[config.mk]
export PLATFORM = asap7
export DESIGN_NAME = sram_access_ctrl
export DESIGN_NICKNAME = d
export VERILOG_FILES = /design/src/rtl/sram_ctrl_pkg.sv /design/src/rtl/register.sv /design/src/rtl/sram_wait_counter.sv /design/src/rtl/sram_access_ctrl.sv
export SDC_FILE = /design/constraint.sdc
export NUM_CORES = 1
export LEC_CHECK = 0
export BUFFER_PORTS_ARGS = -buffer_cell BUFx2_ASAP7_75t_R
export CAP_MARGIN = 10
export CORE_MARGIN = 1.5
export CORE_UTILIZATION = 39
export CORNER = TC
export DETAILED_ROUTE_END_ITERATION = 8
export PLACE_DENSITY = 0.82
export SKIP_CTS_REPAIR_TIMING = 1
export SLEW_MARGIN = 20
export SYNTH_ARGS = -nofsm -noshare
export SYNTH_HDL_FRONTEND = slang
export SYNTH_SLANG_ARGS = --single-unit
[constraint.sdc]
# times in ps, capacitances in fF
create_clock -name clk -period 240 [get_ports clk]
set_clock_uncertainty 20 [all_clocks]
set_input_delay 48 -clock clk [delete_from_list [all_inputs] [get_ports clk]]
set_output_delay 48 -clock clk [all_outputs]
set_load 0.5 [all_outputs]
[src/rtl/sram_ctrl_pkg.sv]
// rtl/sram_ctrl_pkg.sv - shared types and constants for the SRAM access controller
// Contents: access state enum, default wait count, half-word select constants.
package sram_ctrl_pkg;

    typedef enum logic [1:0] {
        IDLE = 2'd0,
        LOW  = 2'd1,
        HIGH = 2'd2,
        DONE = 2'd3
    } state_t;

    localparam int DEFAULT_WAIT_CYCLES = 5;

    localparam logic HALF_LO = 1'b0;
    localparam logic HALF_HI = 1'b1;

endpackage

[src/rtl/register.sv]
// rtl/register.sv - generic load/clear register
// Ports: clk, rst (sync, active-high), ld (load d), clr (sync clear), d, q.
module Register #(
    parameter int WIDTH = 16
) (
    input  logic             clk,
    input  logic             rst,
    input  logic             ld,
    input  logic             clr,
    input  logic [WIDTH-1:0] d,
    output logic [WIDTH-1:0] q
);

    always_ff @(posedge clk) begin
        if (rst || clr) begin
            q <= '0;
        end else if (ld) begin
            q <= d;
        end
    end

endmodule

[src/rtl/sram_wait_counter.sv]
// rtl/sram_wait_counter.sv - 4-bit wait counter timing each 16-bit half-access
// Ports: clk, rst (sync, active-high), clr (to 0), en (increment),
//        cnt (current count), last (cnt == WAIT_CYCLES-1).
module sram_wait_counter
    import sram_ctrl_pkg::*;
#(
    parameter int WAIT_CYCLES = DEFAULT_WAIT_CYCLES
) (
    input  logic       clk,
    input  logic       rst,
    input  logic       clr,
    input  logic       en,
    output logic [3:0] cnt,
    output logic       last
);

    always_ff @(posedge clk) begin
        if (rst || clr) begin
            cnt <= 4'd0;
        end else if (en) begin
            cnt <= cnt + 4'd1;
        end
    end

    assign last = (cnt == 4'(WAIT_CYCLES - 1));

endmodule

[src/rtl/sram_access_ctrl.sv]
// rtl/sram_access_ctrl.sv - splits a 32-bit MEM-stage load/store into two timed 16-bit SRAM accesses
// Ports: clk, rst (sync, active-high); MEM_R_EN/MEM_W_EN/Address/Write_Data request side;
//        Read_Data load result; ready (pipeline freeze = ~ready);
//        sram_addr/sram_dq_out/sram_dq_in/sram_dq_oe/sram_we_n SRAM side.
module sram_access_ctrl
    import sram_ctrl_pkg::*;
#(
    parameter int WAIT_CYCLES = DEFAULT_WAIT_CYCLES,
    parameter int SRAM_AW     = 18
) (
    input  logic               clk,
    input  logic               rst,
    input  logic               MEM_R_EN,
    input  logic               MEM_W_EN,
    input  logic [31:0]        Address,
    input  logic [31:0]        Write_Data,
    output logic [31:0]        Read_Data,
    output logic               ready,
    output logic [SRAM_AW-1:0] sram_addr,
    output logic [15:0]        sram_dq_out,
    input  logic [15:0]        sram_dq_in,
    output logic               sram_dq_oe,
    output logic               sram_we_n
);

    state_t      state;
    state_t      state_nxt;
    logic        is_write;
    logic        busy;
    logic        half;
    logic        last;
    logic [3:0]  cnt;
    logic        capture_lo;
    logic        capture_hi;
    logic [15:0] rd_lo;
    logic [15:0] rd_hi;

    // Access type is latched on the way out of IDLE so the SRAM strobes depend
    // only on registered state, and a request dropped mid-access still finishes.
    always_ff @(posedge clk) begin
        if (rst) begin
            state    <= IDLE;
            is_write <= 1'b0;
        end else begin
            state <= state_nxt;
            if (state == IDLE) begin
                is_write <= MEM_W_EN;
            end
        end
    end

    always_comb begin
        state_nxt = state;
        case (state)
            IDLE:    if (MEM_R_EN || MEM_W_EN) state_nxt = LOW;
            LOW:     if (last) state_nxt = HIGH;
            HIGH:    if (last) state_nxt = DONE;
            DONE:    state_nxt = IDLE;
            default: state_nxt = IDLE;
        endcase
    end

    assign busy = (state == LOW) || (state == HIGH);

    // Counter is held at 0 outside the data phases and wraps to 0 at the end of each half.
    sram_wait_counter #(
        .WAIT_CYCLES(WAIT_CYCLES)
    ) u_wait_counter (
        .clk (clk),
        .rst (rst),
        .clr (~busy | last),
        .en  (busy),
        .cnt (cnt),
        .last(last)
    );

    always_comb begin
        half        = (state == HIGH) ? HALF_HI : HALF_LO;
        sram_dq_out = 16'h0000;
        case (state)
            LOW:     sram_dq_out = Write_Data[15:0];
            HIGH:    sram_dq_out = Write_Data[31:16];
            default: sram_dq_out = 16'h0000;
        endcase
    end

    assign sram_addr  = {Address[SRAM_AW:2], half};
    assign sram_dq_oe = busy & is_write;
    // we_n releases on the final wait cycle so each half sees a rising edge.
    assign sram_we_n  = ~(busy & is_write & ~last);

    assign capture_lo = (state == LOW)  & last & ~is_write;
    assign capture_hi = (state == HIGH) & last & ~is_write;

    Register #(.WIDTH(16)) u_rd_lo (
        .clk(clk), .rst(rst), .ld(capture_lo), .clr(1'b0), .d(sram_dq_in), .q(rd_lo)
    );

    Register #(.WIDTH(16)) u_rd_hi (
        .clk(clk), .rst(rst), .ld(capture_hi), .clr(1'b0), .d(sram_dq_in), .q(rd_hi)
    );

    assign Read_Data = {rd_hi, rd_lo};
    assign ready     = ~(MEM_R_EN | MEM_W_EN) | (state == DONE);

    logic unused_bits;
    assign unused_bits = ^{Address[31:SRAM_AW+1], Address[1:0], cnt};

    // The requester must not change the request while the pipeline is frozen.
    a_req_stable : assert property (
        @(posedge clk) disable iff (rst)
        (busy && !ready) |-> ($stable(Address) && $stable(Write_Data) &&
                              $stable(MEM_R_EN) && $stable(MEM_W_EN))
    );

endmodule

==> summary.md, run 1 <==
| Metric | Value |
|---|---|
| Worst-path clk slew | 36 ps |
| Crit. End Element | primary output |
| CP Launch Type | register |
| CTS buffer count | 5 |
| Routed via count | 2512 |
| Syn. warnings | 1 |
| Main combinational cell family by area after synthesis | compound AO/OA/AOI/OAI gates |
| Final setup viols | 48 |
| Compound-Gate Fraction of Synth Area | 0.340 |
| Final hold viol count | 0 |
| Pwr dens | 8400 nW/um^2 |
| Max_cap viols | 0 |
| IO buf count | 103 |
| Primary FF master, synth | DFFHQNx1 |
| Final Instance Area | 40.3 um^2 |
| Critical path's top delay family | flip-flops |
| Adder and majority gate portion of the synthesized area | 0 |
| Final #Nets | 427 |
| Buffers and inverters on the worst path | 2 |
| N_diodes | 0 |
| Most common cell in the netlist | DFFHQNx1 |
| Status | complete, but fails checks |
| Starting Density | 0.408 |
| Gate count after technology mapping | 218 |
| Io pins | 153 |
| Drt pass-1 iters | 4 |
| Share of post-route cells with drive strength above 1 | 0.637 |
| Async set or reset register ratio after synthesis | 0 |
| Commonest cells in the netlist | 39 x DFFHQNx1, 36 x INVx1, 34 x OA211x2 |
| Seq cells post-synth | 39 |
| R2r setup slk | -13 ps |
| Synthesized area | 27.7 um^2 |
| Final period utilization | 1.23 |
| Leakage power | 45.1 nW |
| Worst slew pin tran | 48.6 ps |
| Post-place setup slack | -5.45 ps |
| Core area | 67.8 um^2 |
| Clk Latency, worst-skew pair | 52 ps |
| Peak VDD IR | 2.40 mV |
| WL per Instance | 1.87 um |
| CP required | 172 ps |
| Std-Cell Rows | 30 |
| Hold Crit Class | in -> reg |
| Max Clk Rate | 3.39 GHz |
| Largest area contributor in the synthesized netlist | DFFHQNx1 |
| Antenna Nets Post-Route | 0 |
| Die area | 130 um^2 |
| Final HPWL DP | 573 um |
| Post-synthesis xor/xnor area fraction | 0.0116 |
| Clk sinks | 39 |
| Post-Route WL | 755 um |
| Seq/Total Area, Yosys | 0.411 |
| Syn nets | 302 |
| Critical path cell sequence | NOR2x2 > BUFx6f > AO22x2 > BUFx3 |
| Arr. time, crit path | 227 ps |
| RePlAce Congestion | 0.540 |
| Hold slack | 3.60 ps |
| DP Cell Count | 369 |
| CTS H-tree lvls | 2 |
| Simple-gate portion of the synthesized area | 0.0780 |
| Total track usage | 0.0639 |
| PnR worst setup slack | -54.9 ps |
| RSZ-0062 raised after global routing | yes |
| Post-Layout Cell Count | 404 |
| Minimum clock period | 295 ps |
| CTS Root Cell | BUFx2 |
| Max stage delay on crit path | 74 ps |
| Total Power | 0.338 mW |
| Placed inst area | 36.4 um^2 |
| Max Buffers Root-to-Sink | 2 |
| Yosys top cell area share | 0.411 |
| Crit path kind | reg -> out |
| Worst-path fanout max | 8 |
| First-pass GRT wire length | 1.11 mm |
| Failing checks | negative setup slack |
| Max-slew violation count | 0 |
| Largest net degree at the start of global routing | 25 |
| Die height | 11.4 um |
| DRC viols | 0 |
| Unique masters post-synth | 19 |
| Slew HR | 0.848 |
| Area Overhead vs Synth | 45.5% |
| Leading post-synthesis cells by cell area | DFFHQNx1 41%, OA211x2 14%, AO21x1 10% |
| Vias per inst | 6.22 |
| CTS tree | built |
| Highest-delay cell along the critical path | DFFHQNx1 |
| GRT overflow | 0 |
| DRT iter0 DRCs | 35 |
| Vias in the first global route | 2304 |
| Syn_area_per_cell | 0.127 um^2 |
| Die X | 11.4 um |
-- flip-flops by register name, indices dropped and copies added (netlist names) --
signal / cells
state: 2
is_write: 1
u_rd_hi.q: 16
u_rd_lo.q: 16
u_wait_counter.cnt: 4
-- metal layers --
metal	vias to the layer above	global-route usage	wire, um
M1	984	-	-
M2	1258	0.128	266
M3	173	0.115	345
M4	81	0.0335	77
M5	14	0.0348	60
M6	2	0.00524	4
M7	-	0	0
-- layout by cell type (no fill, tap or decap), types with 3 or more instances in the layout --
cell,netlist,routed
BUFx2,27,104
NAND2x1,4,4
OR3x1,4,4
OA211x2,34,34
BUFx6f,6,16
AO22x1,16,5
BUFx3,0,34
OA21x2,3,3
INVx1,36,35
NAND2x2,2,4
DFFHQNx1,39,39
AO21x1,33,33
AO22x2,0,11
-- layout make-up --
class	count	area [um^2]
inverters	36	1.59
well taps	60	1.75
multi-input cells	112	12.4
flip-flops and latches	39	11.4
repair buffers	149	12.6
clock buffers	6	0.437
fillers	364	27.5
clock inverters	2	0.146
-- power breakdown --
group          internal [mW]  switching, mW  leakage [nW]
Clock                 0.0289         0.0636         0.563
Combinational         0.0334         0.0196          36.0
Sequential             0.192        0.00107          8.55
Total                  0.254         0.0842          45.1
-- kinds of logic (layout without fill, tap and decap cells) --
family / count (synthesis) / after routing
AOI/OAI and AO/OA: 87 / 87
xor gates and xnor gates: 2 / 2
buffers and inverters: 69 / 193
DFF: 39 / 39
and+or+nand+nor: 21 / 23
-- path summary, 6_finish.rpt --
check | from | end | cells after the start
setup / recovery | state[0] | sram_dq_out[2] | 4
hold / removal | sram_dq_in[2] | u_rd_hi.q[2] | 2
hold reg to reg | u_wait_counter.cnt[0] | u_wait_counter.cnt[0] | 2
setup reg to reg | u_wait_counter.cnt[3] | u_rd_lo.q[2] | 6
-- stage by stage --
step	utilization	setup TNS, ps
detailed placement	0.537	-86.6
global route	0.594	-1625
CTS	0.546	-1217
finish	0.594	-1252
global placement	0.537	-41.5
floorplan	-	-432
-- worst reg2reg max path, stage delays in order, from the launching register on --
cell,delay [ps]
DFFHQNx1,62
AND2x4,24
AND4x2,48
BUFx3,25
BUFx6f,18
AO21x1,19
OA211x2,27
Note: power is estimated with default switching activity, not from simulation.
==> inputs of run 2 (changes only) <==
--- a/constraint.sdc
+++ b/constraint.sdc
@@ -5,2 +5,2 @@
 set_output_delay 48 -clock clk [all_outputs]
-set_load 0.5 [all_outputs]
+set_load 1 [all_outputs]
==> run 2 against run 1 <==
Against the previous run:
- the run still ends with negative setup slack unresolved
- routed wire length fell by 0.40%
- maximum frequency down 2.5%
- clock power increased by 61%
- utilization shrank 0.13 points
- design area fell by 0.22%
- total power grew 17%
- sequential power is essentially flat
- register-to-register slack barely moved
- sequential cell count did not move
- worst setup slack worse by 7.4 ps
- critical path depth unchanged
==> summary.md, run 2 (synthesis gave the netlist of run 1 again) <==
| Metric | Value |
|---|---|
| Io pins | 153 |
| RSZ-0062 raised after global routing | yes |
| Final core utilization | 0.593 |
| Max_cap viols | 0 |
| DRC viols | 0 |
| Reg2reg path depth | 6 |
| Minimum clock period | 302 ps |
| Vias per inst | 6.29 |
| Comb power frac | 0.138 |
| Max Buffers Root-to-Sink | 2 |
| Vias in the first global route | 2320 |
| Crit path to | sram_dq_out[15] |
| IO buf count | 103 |
| Status | complete, but fails checks |
| Setup crit start | state[0] |
| CTS tree | built |
| Final setup viols | 53 |
| Worst-path fanout max | 11 |
| Starting Density | 0.408 |
| Drt pass-1 iters | 2 |
| Total Power | 0.397 mW |
| First-pass GRT wire length | 1.14 mm |
| Antenna Nets Post-Route | 0 |
| Post-Route WL | 752 um |
| Pwr dens | 9870 nW/um^2 |
| CP Launch Type | register |
| Clk Latency, worst-skew pair | 54 ps |
| Core area | 67.8 um^2 |
| Sw power | 0.0869 mW |
| Final #Nets | 426 |
| Hold Crit Class | in -> reg |
| Reg2reg end | u_rd_hi.q[3] |
| Final period utilization | 1.26 |
| Clk pwr share | 0.375 |
| Internal Power | 0.310 mW |
| Std-Cell Rows | 30 |
| Max Clk Rate | 3.31 GHz |
| Worst slew pin tran | 54.3 ps |
| Final HPWL DP | 577 um |
| DP Cell Count | 370 |
| N_diodes | 0 |
| R2r setup slk | -13 ps |
| Fin Setup TNS | -1427 ps |
| Crit path kind | reg -> out |
| Most frequent cells in the layout | 111 x BUFx2, 39 x DFFHQNx1, 35 x INVx1 |
| Final hold viol count | 0 |
| CTS H-tree lvls | 2 |
| Slew HR | 0.830 |
| Arr. time, crit path | 234 ps |
| Fillers | 364 |
| Area Overhead vs Synth | 45.2% |
| Clk sinks | 39 |
| Commonest non-fill, non-tap cell in the layout | BUFx2 |
| Largest net degree at the start of global routing | 27 |
| PnR worst setup slack | -62.3 ps |
| Total track usage | 0.0654 |
| Hold Path Origin | MEM_W_EN |
| Die height | 11.4 um |
| Post-Layout Cell Count | 403 |
| Peak VDD IR | 3.32 mV |
| Max-slew violation count | 0 |
| Largest regs | u_rd_hi.q x16, u_rd_lo.q x16, u_wait_counter.cnt x4 |
| Die X | 11.4 um |
| Leakage power | 43.9 nW |
| CP required | 172 ps |
| WL per Instance | 1.87 um |
| Reg power frac | 0.486 |
| RePlAce Congestion | 0.528 |
| Switching share of power | 0.219 |
| Crit. End Element | primary output |
| Worst-path clk slew | 36 ps |
| Failing checks | negative setup slack |
| DRT iter0 DRCs | 42 |
| Routed via count | 2535 |
| Share of post-route cells with drive strength above 1 | 0.638 |
| CTS Root Cell | BUFx2 |
| Die area | 130 um^2 |
| R2R Path Start | state[0] |
| Final Instance Area | 40.2 um^2 |
| GRT overflow | 0 |
| CTS buffer count | 5 |
| Placed inst area | 36.6 um^2 |
-- run 2: cell types whose count changed in the layout (fill, tap and decap cells not counted), sizes merged --
cell,change
BUF,+1
INV,-2
-- run 2: worst min path at each step --
| stage | end | cells after the start | slack [ps] |
|---|---|---|---|
| floorplan | u_rd_hi.q[10] | 1 | 47 |
| global placement | u_wait_counter.cnt[0] | 2 | 55 |
| detailed placement | u_wait_counter.cnt[0] | 2 | 56 |
| CTS | u_rd_hi.q[9] | 2 | -0.8 |
| global route | is_write | 2 | 2 |
| finish | is_write | 2 | 5 |
-- run 2: metrics by stage --
| stage | setup WS (ps) | hold slack (ps) |
|---|---|---|
| final | -62.3 | 4.96 |
| after detailed placement | -7.27 | 56.1 |
| after global routing | -72.2 | 1.69 |
| after CTS | -69.7 | -0.802 |
| after global placement | -6.87 | 55.3 |
| after floorplan | -12.5 | 47.4 |
-- run 2: layout make-up --
class | instances | area, um^2 | share of cell area
well taps | 60 | 1.75 | 0.0435
flip-flops and latches | 39 | 11.4 | 0.283
repair buffers | 148 | 12.0 | 0.298
clock buffers | 8 | 1.08 | 0.0269
inverters | 36 | 1.59 | 0.0396
multi-input cells | 112 | 12.4 | 0.309
-- run 2: per-layer routing --
layer,GRT usage,wire length [um]
M6,0.000952,0
M3,0.126,342
M4,0.0290,67
M5,0.0318,62
M7,0,0
M2,0.133,278
-- run 2: power by group through the flow --
stage	combinational (mW)	clock [mW]	sequential, mW
after floorplan	0.0251	0	0.203
after global placement	0.0455	0	0.202
after detailed placement	0.0461	0	0.202
after CTS	0.0462	0.149	0.193
after global routing	0.0575	0.155	0.193
final	0.0548	0.149	0.193
-- run 2: critical path, stage by stage (launching register included) --
cell,delay (ps)
DFFHQNx1,77
NOR2x2,28
BUFx6f,28
AO22x1,27
BUFx2,20
==> inputs of run 3 (changes only) <==
- BUFFER_PORTS_ARGS: -buffer_cell BUFx2_ASAP7_75t_R -> -buffer_cell BUFx4_ASAP7_75t_R
- CORE_UTILIZATION: 39 -> 40
- CTS_BUF_LIST: unset -> BUFx8_ASAP7_75t_R
- PLACE_DENSITY: 0.82 -> 0.84
==> run 3 against run 2 <==
Against the previous run:
- the flow still finishes with violations (negative setup slack)
- design area is 8.6% higher
- worst setup slack better by 5.2 ps
- critical path depth stayed put
- maximum frequency is 1.8% higher
- clock power is 8% lower
- via count is 1.4% lower
- clock-buffer cell count is 3 lower
- routed wire length is 2.7% higher
- sequential power hardly changed
==> summary.md, run 3 (synthesis gave the netlist of run 1 again) <==
| Metric | Value |
|---|---|
| Die height | 11.3 um |
| Failing checks | negative setup slack |
| M4 routed WL | 79 um |
| IO buf count | 103 |
| Antenna Nets Post-Route | 0 |
| Die area | 128 um^2 |
| Reg power frac | 0.488 |
| Drt pass-1 iters | 4 |
| Reg2reg path depth | 6 |
| Core area | 66.9 um^2 |
| Largest regs | u_rd_hi.q x16, u_rd_lo.q x16, u_wait_counter.cnt x4 |
| RePlAce Congestion | 0.539 |
| Slew HR | 0.826 |
| Leakage power | 54.1 nW |
| Hold Path Origin | sram_dq_in[3] |
| Max_cap viols | 0 |
| Routed via count | 2500 |
| Reg2reg end | u_rd_lo.q[13] |
| Max Clk Rate | 3.37 GHz |
| Max-slew violation count | 0 |
| Area Overhead vs Synth | 57.7% |
| Final hold viol count | 0 |
| Clk sinks | 39 |
| Clk Latency, worst-skew pair | 47 ps |
| Worst-path fanout max | 6 |
| DRT M2 WL | 274 um |
| CP required | 172 ps |
| Sw power | 0.0870 mW |
| M3 wire len | 339 um |
| Crit. End Element | primary output |
| Clk pwr share | 0.342 |
| DRT iter0 DRCs | 52 |
| Commonest non-fill, non-tap cell in the layout | BUFx4 |
| Peak VDD IR | 3.63 mV |
| Vias per inst | 6.43 |
| Total track usage | 0.0660 |
| Internal Power | 0.314 mW |
| Starting Density | 0.414 |
| CTS tree | built |
| Hold Path Depth | 2 |
| PnR worst setup slack | -57.1 ps |
| Final setup viols | 51 |
| CP Launch Type | register |
| Hold slack | 20.7 ps |
| Largest net degree at the start of global routing | 35 |
| Comb power frac | 0.170 |
| Status | complete, but fails checks |
| Die X | 11.3 um |
| Hold Crit Class | in -> reg |
| R2R Path Start | state[0] |
| DRC viols | 0 |
| Most frequent cells in the layout | 83 x BUFx4, 39 x DFFHQNx1, 36 x INVx1 |
| RSZ-0062 raised after global routing | yes |
| Max Buffers Root-to-Sink | 2 |
| GRT overflow | 0 |
| Post-Route WL | 772 um |
| Post-place setup slack | -12.3 ps |
| Minimum clock period | 297 ps |
| Switching share of power | 0.217 |
| Std-Cell Rows | 30 |
| Hold EP | u_rd_lo.q[3] |
| Crit path kind | reg -> out |
| Worst slew pin tran | 55.8 ps |
| Final #Nets | 413 |
| N_diodes | 0 |
| First-pass GRT wire length | 1.08 mm |
| WL per Instance | 1.98 um |
| Share of post-route cells with drive strength above 1 | 0.632 |
| Final period utilization | 1.24 |
| Final HPWL DP | 564 um |
| Pwr dens | 9180 nW/um^2 |
| Arr. time, crit path | 229 ps |
| CTS buffer count | 5 |
| Vias in the first global route | 2338 |
| CTS Root Cell | BUFx8 |
| Worst-path clk slew | 16 ps |
| CTS H-tree lvls | 2 |
| R2r setup slk | -20 ps |
| Io pins | 153 |
[run 3: cell count changes in the layout (fill, tap and decap cells not counted), sizes merged]
| cell | before | now |
|---|---|---|
| AND2 | 4 | 6 |
| INV | 36 | 38 |
| BUF | 156 | 138 |
[run 3: critical path: stages (launching register included)]
cell and delay, ps:
DFFHQNx1 72, NOR2x2 34, BUFx6f 28, AO22x2 28, BUFx6f 17
[run 3: final cells by class]
class,count,area [um^2]
fillers,344,23.3
repair buffers,133,15.1
multi-input cells,114,12.8
flip-flops and latches,39,11.4
well taps,60,1.75
inverters,36,1.59
clock buffers,5,0.875
clock inverters,2,0.117
[run 3: metrics by stage]
step / cell area [um^2] / power (mW) / std cells / setup TNS (ps) / utilization
after floorplan: 28.2 / 0.228 / 218 / -452 / -
after global placement: 39.0 / 0.258 / 365 / -323 / 0.582
after detailed placement: 39.0 / 0.259 / 365 / -393 / 0.582
after CTS: 39.9 / 0.391 / 372 / -1439 / 0.597
after global routing: 43.7 / 0.409 / 389 / -1499 / 0.652
final: 43.7 / 0.401 / 389 / -1269 / 0.652
[run 3: worst max-delay path by stage]
| stage | from | to | slack (ps) | cells after the start |
|---|---|---|---|---|
| 4_1_cts | state[1] | sram_we_n | -59 | 5 |
| 6_report | state[0] | sram_dq_out[8] | -57 | 4 |
| 3_5_place_dp | u_wait_counter.cnt[3] | u_rd_lo.q[2] | -12 | 5 |
| 2_1_floorplan | u_wait_counter.cnt[1] | u_rd_lo.q[0] | -13 | 6 |
| 5_1_grt | state[0] | sram_dq_out[8] | -61 | 4 |
| 3_3_place_gp | u_wait_counter.cnt[3] | u_rd_lo.q[15] | -10 | 5 |
[run 3: metal layers]
metal,global-route usage,part of all wire,vias to the layer above
M1,-,-,957
M2,0.138,0.35,1263
M3,0.117,0.44,179
M4,0.0319,0.10,91
M5,0.0370,0.098,10
M6,0.00253,0.0026,0
M7,0,0,-
[run 3: power by group through the flow]
stage | Sequential [mW] | Combinational [mW] | Clock [mW]
after CTS | 0.196 | 0.0571 | 0.138
after global routing | 0.196 | 0.0706 | 0.143
after detailed placement | 0.202 | 0.0569 | 0
after global placement | 0.202 | 0.0563 | 0
final | 0.196 | 0.0679 | 0.137
after floorplan | 0.203 | 0.0251 | 0
